===== src/rtl/clock_divider_ctrl.sv =====
// Run-time divisor/start-stop controller for the CPU clock divider.
// Optional single-step support: define CLOCK_DIVIDER_CTRL_STEP_EN.
module clock_divider_ctrl #(
    parameter int WIDTH       = 16,
    parameter int DEFAULT_DIV = 2
) (
    input  logic             i_clk,
    input  logic             i_rst,
    input  logic             i_run,
    input  logic             i_step,
    input  logic [WIDTH-1:0] i_div,
    input  logic             i_div_valid,
    output logic             o_div_ready,
    output logic [WIDTH-1:0] o_div_active,
    output logic             o_clk,
    output logic             o_clk_en,
    output logic             o_running,
    output logic [1:0]       o_state
);

    // Handshake: a divisor transfers on any edge where i_div_valid && o_div_ready;
    // o_div_ready stays low while a divisor is pending and returns after it is applied.
    typedef enum logic [1:0] {
        S_IDLE     = 2'd0,
        S_RUN      = 2'd1,
        S_STOPPING = 2'd2
`ifdef CLOCK_DIVIDER_CTRL_STEP_EN
        , S_STEP   = 2'd3
`endif
    } state_t;

    state_t           state_q, state_n;
    logic [WIDTH-1:0] cnt_q, cnt_n;
    logic [WIDTH-1:0] div_q, div_n;
    logic [WIDTH-1:0] pend_q, pend_n;
    logic             pv_q, pv_n;
    logic             clk_q, clk_n;
    logic             en_q, en_n;
    logic             boundary;
    logic             adv;

`ifndef CLOCK_DIVIDER_CTRL_STEP_EN
    logic step_unused;
    assign step_unused = i_step;
`endif

    assign boundary = (cnt_q == div_q);

    always_ff @(posedge i_clk or posedge i_rst) begin
        if (i_rst) begin
            state_q <= S_IDLE;
            cnt_q   <= '0;
            div_q   <= WIDTH'(DEFAULT_DIV);
            pend_q  <= '0;
            pv_q    <= 1'b0;
            clk_q   <= 1'b0;
            en_q    <= 1'b0;
        end else begin
            state_q <= state_n;
            cnt_q   <= cnt_n;
            div_q   <= div_n;
            pend_q  <= pend_n;
            pv_q    <= pv_n;
            clk_q   <= clk_n;
            en_q    <= en_n;
        end
    end

    always_comb begin
        state_n = state_q;
        cnt_n   = cnt_q;
        div_n   = div_q;
        pend_n  = pend_q;
        pv_n    = pv_q;
        clk_n   = clk_q;
        en_n    = 1'b0;
        adv     = 1'b0;

        if (i_div_valid && !pv_q) begin
            pend_n = i_div;
            pv_n   = 1'b1;
        end

        case (state_q)
            S_IDLE: begin
                cnt_n = '0;
                clk_n = 1'b0;
                if (pv_q) begin
                    div_n = pend_q;
                    pv_n  = 1'b0;
                end
                if (i_run) begin
                    state_n = S_RUN;
                end
`ifdef CLOCK_DIVIDER_CTRL_STEP_EN
                else if (i_step) begin
                    // Step starts with the rising edge so the period is rise-then-fall.
                    state_n = S_STEP;
                    clk_n   = 1'b1;
                    en_n    = 1'b1;
                end
`endif
            end
            S_RUN: begin
                if (!i_run && !clk_q) begin
                    state_n = S_IDLE;
                    cnt_n   = '0;
                end else begin
                    adv = 1'b1;
                    if (!i_run) begin
                        state_n = boundary ? S_IDLE : S_STOPPING;
                    end
                end
            end
            S_STOPPING: begin
                adv = 1'b1;
                if (i_run) begin
                    state_n = S_RUN;
                end else if (boundary) begin
                    state_n = S_IDLE;
                end
            end
`ifdef CLOCK_DIVIDER_CTRL_STEP_EN
            S_STEP: begin
                if (boundary) begin
                    cnt_n = '0;
                    clk_n = 1'b0;
                    if (pv_q) begin
                        div_n = pend_q;
                        pv_n  = 1'b0;
                    end
                    if (!clk_q) begin
                        state_n = S_IDLE;
                    end
                end else begin
                    cnt_n = cnt_q + WIDTH'(1);
                end
            end
`endif
            default: begin
                state_n = S_IDLE;
            end
        endcase

        // Free-running half-period count; a pending divisor takes over at the boundary.
        if (adv) begin
            if (boundary) begin
                cnt_n = '0;
                clk_n = ~clk_q;
                en_n  = ~clk_q;
                if (pv_q) begin
                    div_n = pend_q;
                    pv_n  = 1'b0;
                end
            end else begin
                cnt_n = cnt_q + WIDTH'(1);
            end
        end
    end

    assign o_div_ready  = ~pv_q;
    assign o_div_active = div_q;
    assign o_clk        = clk_q;
    assign o_clk_en     = en_q;
    assign o_state      = state_q;
`ifdef CLOCK_DIVIDER_CTRL_STEP_EN
    assign o_running    = (state_q == S_RUN) || (state_q == S_STEP);
`else
    assign o_running    = (state_q == S_RUN);
`endif

endmodule


===== config.mk =====
export PLATFORM = asap7
export DESIGN_NAME = clock_divider_ctrl
export DESIGN_NICKNAME = d
export VERILOG_FILES = /design/src/rtl/clock_divider_ctrl.sv
export SDC_FILE = /design/constraint.sdc
export NUM_CORES = 1
export LEC_CHECK = 0
export BUFFER_PORTS_ARGS = -buffer_cell BUFx2_ASAP7_75t_R
export CAP_MARGIN = 5
export CORE_MARGIN = 1.5
export CORE_UTILIZATION = 30
export CORNER = WC
export DETAILED_ROUTE_END_ITERATION = 8
export SLEW_MARGIN = 20
export SYNTH_ARGS = -nofsm -noshare
export SYNTH_HDL_FRONTEND = slang
export SYNTH_SLANG_ARGS = --single-unit

===== constraint.sdc =====
# times in ps, capacitances in fF
create_clock -name i_clk -period 765 [get_ports i_clk]
set_input_delay 76.5 -clock i_clk [delete_from_list [all_inputs] [get_ports i_clk]]
set_output_delay 76.5 -clock i_clk [all_outputs]
set_load 5 [all_outputs]

# ---- Word level (Yosys, flattened, before mapping)
# Index checks and enable logic that the tools add are counted.
dict set report word_totals {
  ff_bits 53
  output_inout_bits 22
  wordCells 55
}
dict set report classes {
  addsub 1
  n_eq_ne 7
  n_mux 29
  bitwise 2
  n_reduce_logical 9
}
# op count
set ops {}
lappend ops {{$mux W16} 8}
lappend ops {{$pmux W16 S2} 1}
lappend ops {{$add A16 B1 Y16 const B} 1}
lappend ops {{$eq A16 B16 Y1} 1}
lappend ops {{$mux W1} 12}
lappend ops {{$mux W2} 6}
lappend ops {{$pmux W2 S3} 1}
lappend ops {{$logic_not A1 Y1} 3}
lappend ops {{$ne A3 B1 Y1 const B} 1}
lappend ops {{$ne A3 B2 Y1 const B} 1}
lappend ops {{$ne A3 B3 Y1 const B} 1}
lappend ops {{$reduce_and A3 Y1} 1}
lappend ops {{$reduce_bool A3 Y1} 1}
lappend ops {{$eq A2 B1 Y1 const B} 1}
lappend ops {{$eq A2 B2 Y1 const B} 1}
lappend ops {{$logic_and A1 B1 Y1} 2}
lappend ops {{$logic_not A2 Y1} 1}
lappend ops {{$ne A2 B2 Y1 const B} 1}
lappend ops {{$not A1 Y1} 2}
lappend ops {{$pmux W1 S2} 1}
lappend ops {{$reduce_and A2 Y1} 1}

# ---- Depth between registers and ports, before layout
dict set report depth {
  depth_word 8
  mapped_depth 8
  ltp_nobuf 5
}

# ---- Worst setup path before layout
# No wires, ideal clock.
dict set report synth_path {
  path_type {register to register}
  start {register cnt_q[0]}
  end {register cnt_q[2]}
  setup_ps 10.6
  arrival_ps 439.2
  setup_slack_ps 315.2
  stages_incl_launch_ff 8
  synth_period_minus_slack_ps 449.8
  path_cell_list {DFFASRHQNx1 > XOR2x2 > OR4x1 > OR2x6 > OA21x2 > BUFx6f > OA211x2 > BUFx6f}
}
dict set report synth_via {
  elab_chain_len 3
}
# element line
set synth_lines {}
lappend synth_lines {{from (decl)} 33} ;# logic [WIDTH-1:0] cnt_q, cnt_n;
lappend synth_lines {{from (signal assigned)} 60} ;# cnt_q <= cnt_n;
lappend synth_lines {{$add A16 B1 Y16 or $eq A16 B16 Y1 (tied branches)} {156, 47}}
lappend synth_lines {{$mux W16 *} 147} ;# if (boundary) begin
lappend synth_lines {{$mux W16 *} 146} ;# if (adv) begin
# Mark *: on every way between the ends. The rest lies on a longest branch, timed or not.
# A chain may end at the register's enable or synchronous reset.

# ---- Worst setup path after layout
dict set report layout_path {
  start {register div_q[15] (netlist: o_div_active[15])}
  end {register cnt_q[1]}
}
dict set report layout_via {
  elab_chain_len 3
}
# element line
set layout_lines {}
lappend layout_lines {{from (decl)} 34} ;# logic [WIDTH-1:0] div_q, div_n;
lappend layout_lines {{from (signal assigned)} 53} ;# div_q <= WIDTH'(DEFAULT_DIV);
lappend layout_lines {{from (signal assigned)} 61} ;# div_q <= div_n;
lappend layout_lines {{$eq A16 B16 Y1} 47} ;# assign boundary = (cnt_q == div_q);
lappend layout_lines {{$mux W16} 147}
lappend layout_lines {{$mux W16} 146}
# No other way between the ends.

==> report_table.html <==
<table>
<tr><th>Metric</th><th>Value</th></tr>
<tr><th colspan="2">Setup path</th></tr>
<tr><td>Path depth of the worst reg2reg path</td><td>5</td></tr>
<tr><td>Largest fanout of any net on the critical path</td><td>18</td></tr>
<tr><td>Critical path data required time</td><td>between 800 and 900 ps</td></tr>
<tr><td>Sort of element at the end of the critical path</td><td>flip-flop</td></tr>
<tr><td>Worst reg2reg setup slack</td><td>258 ps</td></tr>
<tr><td>Arrival time of data at the critical path endpoint</td><td>568 ps</td></tr>
<tr><td>Type of the worst setup path</td><td>flip-flop to flip-flop</td></tr>
<tr><td>Critical path cell sequence</td><td>XNOR2x2, AND4x1, NAND2x1, OA21x2, OA211x2</td></tr>
<tr><td>Worst path bufs/invs</td><td>0</td></tr>
<tr><td>Capture instance of the worst register-to-register path</td><td>cnt_q[1]$_DFFE_PP0P_</td></tr>
<tr><td>Kind of cell adding the most delay to the critical path</td><td>compound AO/OA/AOI/OAI gates</td></tr>
<tr><td>Critical Path Start Type</td><td>flip-flop</td></tr>
<tr><td>FF-to-FF Start</td><td>o_div_active[15]$_DFF_PP0_</td></tr>
<tr><td>Maximum single-stage delay on the critical path</td><td>127 ps</td></tr>
<tr><td>Critical path depth in cells</td><td>5</td></tr>
<tr><td>Crit path max-delay cell type</td><td>DFFASRHQNx1</td></tr>
<tr><th colspan="2">Power</th></tr>
<tr><td>Total power per unit cell area</td><td>3520 nW/um2</td></tr>
<tr><td>Switching Share</td><td>0.408</td></tr>
<tr><td>Cell internal pwr</td><td>~0.11 mW</td></tr>
<tr><td>Standby leakage power</td><td>485 nW</td></tr>
<tr><td>Switching power</td><td>0.0793 mW</td></tr>
<tr><td>Clk pwr share</td><td>0.170</td></tr>
<tr><td>Peak VDD IR</td><td>0.963 mV</td></tr>
<tr><td>Gate power share</td><td>0.443</td></tr>
<tr><td>Power share of the sequential group</td><td>0.387</td></tr>
<tr><th colspan="2">Synthesis</th></tr>
<tr><td>Largest cells by area after synthesis</td><td>DFFASRHQNx1 41%, NAND2x1 9.9%, OA21x2 5.2%</td></tr>
<tr><td>Number of warnings issued by yosys</td><td>1</td></tr>
<tr><td>Average size of a mapped cell</td><td>0.136 um2</td></tr>
<tr><td>Count of cell types in the netlist</td><td>27</td></tr>
<tr><td>Synth area leader</td><td>DFFASRHQNx1</td></tr>
<tr><td>Yosys top cell area share</td><td>0.412</td></tr>
<tr><td>Synth Register Bits</td><td>between 50 and 60</td></tr>
<tr><td>Most numerous cell types in the synthesized netlist</td><td>55 x NAND2x1, 53 x DFFASRHQNx1, 40 x INVx1, 25 x OA21x2</td></tr>
<tr><td>Portion of the post-synthesis area used by sequential elements</td><td>0.412</td></tr>
<tr><td>Async S/R FF share, synth</td><td>1.00</td></tr>
<tr><td>Dominant cell by count in the synthesized netlist</td><td>NAND2x1</td></tr>
<tr><td>Cell area after synthesis</td><td>between 40 and 50 um2</td></tr>
<tr><td>Count of mapped cells out of synthesis</td><td>358</td></tr>
<tr><td>Top flip-flop cell by instance count after synthesis</td><td>DFFASRHQNx1</td></tr>
<tr><th colspan="2">Clock network</th></tr>
<tr><td>Number of gates resized after CTS</td><td>0</td></tr>
<tr><td>Count of clock tree sinks</td><td>53</td></tr>
<tr><td>Inserted Clock Buffers</td><td>5</td></tr>
<tr><td>Clock transition at path regs</td><td>~43 ps</td></tr>
<tr><td>Post-CTS setup-driven buffer insertion count</td><td>0</td></tr>
<tr><td>Hold_buf cts</td><td>0</td></tr>
<tr><td>CTS tree</td><td>built</td></tr>
<tr><td>Clock latency on the worst-skew pair</td><td>86 ps</td></tr>
<tr><td>CTS max path bufs</td><td>2</td></tr>
<tr><td>CTS root buffer</td><td>BUFx4</td></tr>
<tr><td>H-Tree Level Count</td><td>2</td></tr>
<tr><th colspan="2">Flow run</th></tr>
<tr><td>Number of max-capacitance violations reported</td><td>0</td></tr>
<tr><th colspan="2">Route</th></tr>
<tr><td>Vias per Instance</td><td>6.33</td></tr>
<tr><td>Initial DRT Pass Iterations</td><td>4</td></tr>
<tr><td>Wl on M2</td><td>a little over 400 um</td></tr>
<tr><td>Routed M3 length</td><td>482 um</td></tr>
<tr><td>Vias post-DR</td><td>3,319</td></tr>
<tr><td>Remaining number of nets flagged by the antenna check after routing</td><td>0</td></tr>
<tr><td>Detailed Route Iter0 Violations</td><td>74</td></tr>
<tr><td>Average routed wire per standard cell</td><td>1.86 um</td></tr>
<tr><td>Routed wl M4</td><td>55 um</td></tr>
<tr><td>Routed Wire Length</td><td>just under 1 mm</td></tr>
<tr><td>DRC violation count after routing</td><td>0</td></tr>
<tr><th colspan="2">Timing</th></tr>
<tr><td>Setup TNS after final layout</td><td>0 ps</td></tr>
<tr><td>Number of endpoints with negative hold slack in the final report</td><td>0</td></tr>
<tr><td># setup viols final</td><td>0</td></tr>
<tr><td>Max frequency</td><td>about 2 GHz</td></tr>
<tr><td>Slew @ Worst Pin</td><td>222 ps</td></tr>
<tr><td>Hold WS</td><td>18.2 ps</td></tr>
<tr><td>Setup repair after global routing missed its margin</td><td>no</td></tr>
<tr><td>Max-slew violations</td><td>0</td></tr>
<tr><td>Clk_skew</td><td>7.14 ps</td></tr>
<tr><td>Min Clock Period, post-route</td><td>~510 ps</td></tr>
<tr><td>Worst relative slew slack</td><td>0.306</td></tr>
<tr><td>Post-route clock period utilization</td><td>0.663</td></tr>
<tr><th colspan="2">Global route</th></tr>
<tr><td>Vias in the first global route</td><td>3,098</td></tr>
<tr><td>Global-route track usage on M4</td><td>0.0134</td></tr>
<tr><td>Largest net degree at the start of global routing</td><td>52</td></tr>
<tr><td>Global-route usage over all layers</td><td>0.0482</td></tr>
<tr><td>Leftover overflow at the end of global routing</td><td>0</td></tr>
<tr><td>M2 layer usage reported by global route</td><td>0.111</td></tr>
<tr><td>Global-route wire length before repair</td><td>1.56 mm</td></tr>
<tr><td>M3 usage in global routing</td><td>0.0989</td></tr>
<tr><td>Highest-utilization routing layer at the global route stage</td><td>M2</td></tr>
<tr><th colspan="2">Floorplan</th></tr>
<tr><td>Row count</td><td>46</td></tr>
<tr><td>Core area</td><td>about 160 um2</td></tr>
<tr><td>Die outline width</td><td>15.7 um</td></tr>
<tr><td>Number of ports placed on the die boundary</td><td>43</td></tr>
<tr><td>Chip height</td><td>15.7 um</td></tr>
<tr><td>Die Area</td><td>around 250 um2</td></tr>
<tr><td>Initial Util</td><td>0.309</td></tr>
<tr><th colspan="2">Layout</th></tr>
<tr><td>P&amp;R area growth vs syn</td><td>13.5%</td></tr>
<tr><td>Filler cell count</td><td>804</td></tr>
<tr><td>Final core utilization</td><td>0.351</td></tr>
<tr><td>Fraction of final layout cells with drive strength greater than 1</td><td>0.315</td></tr>
<tr><td>Finished Cell Area</td><td>between 50 and 60 um2</td></tr>
<tr><td>ANT cells</td><td>0</td></tr>
<tr><td>Net count, final</td><td>approximately 450</td></tr>
<tr><th colspan="2">Min path</th></tr>
<tr><td>Worst Hold Path Cells</td><td>3</td></tr>
<tr><td>Min-Delay Startpoint</td><td>i_run</td></tr>
<tr><td>Endpoint of the worst hold-timing path</td><td>o_state[1]$_DFFE_PP0P_</td></tr>
<tr><td>Path type of the worst min-delay path</td><td>primary input to flip-flop</td></tr>
<tr><th colspan="2">Place</th></tr>
<tr><td>Total of buffers placed on input and output ports</td><td>a little over 40</td></tr>
<tr><td>Cell Area, Placed</td><td>54.5 um2</td></tr>
<tr><td>Final weighted congestion in routability-driven placement</td><td>0.506</td></tr>
<tr><td>Detailed Place HPWL</td><td>between 600 and 700 um</td></tr>
<tr><th colspan="2">Run status</th></tr>
<tr><td>Status</td><td>finished clean</td></tr>
</table>
## stage by stage
| step | power (mW) | cells | setup WS [ps] |
|---|---|---|---|
| global placement | 0.163 | 517 | 268 |
| CTS | 0.196 | 524 | 260 |
| detailed placement | 0.163 | 517 | 267 |
| global route | 0.203 | 524 | 243 |
| finish | 0.195 | 524 | 258 |
| floorplan | 0.149 | 410 | 315 |
## registers in the layout (all words and copies together) (netlist names)
name and count:
o_div_active 16, pend_q 16, pv_q 1, cnt_q 16, o_clk 1, o_clk_en 1
o_state 2
## layout make-up
class                           count  area (um2)  area share
Clock buffer                        7       0.758      0.0137
Tie cell                           53        2.32      0.0419
Tap cell                           92        2.68      0.0485
Timing Repair Buffer               46        3.38      0.0612
Multi-Input combinational cell    232        24.2       0.438
Inverter                           41        1.82      0.0330
Sequential cell                    53        20.1       0.363
## power by group through the flow
stage	clock network [mW]	logic [mW]	registers, mW
2_1_floorplan	0	0.0742	0.0746
3_3_place_gp	0	0.0857	0.0769
3_5_place_dp	0	0.0864	0.0771
4_1_cts	0.0338	0.0866	0.0756
5_1_grt	0.0354	0.0907	0.0766
6_report	0.0330	0.0862	0.0754
## cells in the final DEF, fill, tap and decap left out, types with 2 or more instances in the layout
master | synthesis | final
INVx2 | 1 | 2
OR4x1 | 7 | 7
AND4x1 | 3 | 3
AND2x2 | 4 | 4
BUFx2 | 24 | 45
NAND2x1 | 55 | 55
NOR2x1 | 4 | 4
OR2x2 | 18 | 18
OAI21x1 | 5 | 5
AND5x1 | 16 | 16
BUFx3 | 4 | 2
OR5x1 | 16 | 16
TIEHIx1 | 1 | 53
XOR2x2 | 15 | 15
BUFx4 | 0 | 5
OA21x2 | 25 | 25
AO21x1 | 18 | 18
XNOR2x2 | 9 | 9
INVx1 | 40 | 39
DFFASRHQNx1 | 53 | 53
OA211x2 | 8 | 8
OR3x1 | 24 | 24
## layer usage
metal	vias to the layer above	share of wire
M4	25	0.056
M2	1849	0.42
M6	0	0
M5	0	0.024
M7	-	0
M3	139	0.49
M1	1306	-
## kinds of logic after synthesis
group / count (synthesis) / synth area share
flops: 53 / 0.412
other cells: 1 / 0.000898
buf+inv: 72 / 0.0892
compound gates: 60 / 0.129
xor+xnor: 24 / 0.0790
simple gates: 148 / 0.290
## worst reg2reg max path: cells and delay by family, from the launching register on
kind	cells	stage delay [ps]
flip-flops	1	127
AO/OA/AOI/OAI	2	161
AND/OR/NAND/NOR	2	125
XOR/XNOR	1	70
## how the worst max path moves through the flow
stage | from | endpoint | slack, ps
2_1_floorplan | cnt_q[0]$_DFFE_PP0P_ | cnt_q[2]$_DFFE_PP0P_ | 315
3_3_place_gp | o_div_active[14]$_DFF_PP0_ | cnt_q[1]$_DFFE_PP0P_ | 268
3_5_place_dp | o_div_active[15]$_DFF_PP0_ | cnt_q[9]$_DFFE_PP0P_ | 267
4_1_cts | o_div_active[15]$_DFF_PP0_ | cnt_q[1]$_DFFE_PP0P_ | 260
5_1_grt | cnt_q[5]$_DFFE_PP0P_ | cnt_q[1]$_DFFE_PP0P_ | 243
6_report | o_div_active[15]$_DFF_PP0_ | cnt_q[1]$_DFFE_PP0P_ | 258
No activity file was read; power rests on OpenSTA's default activity.
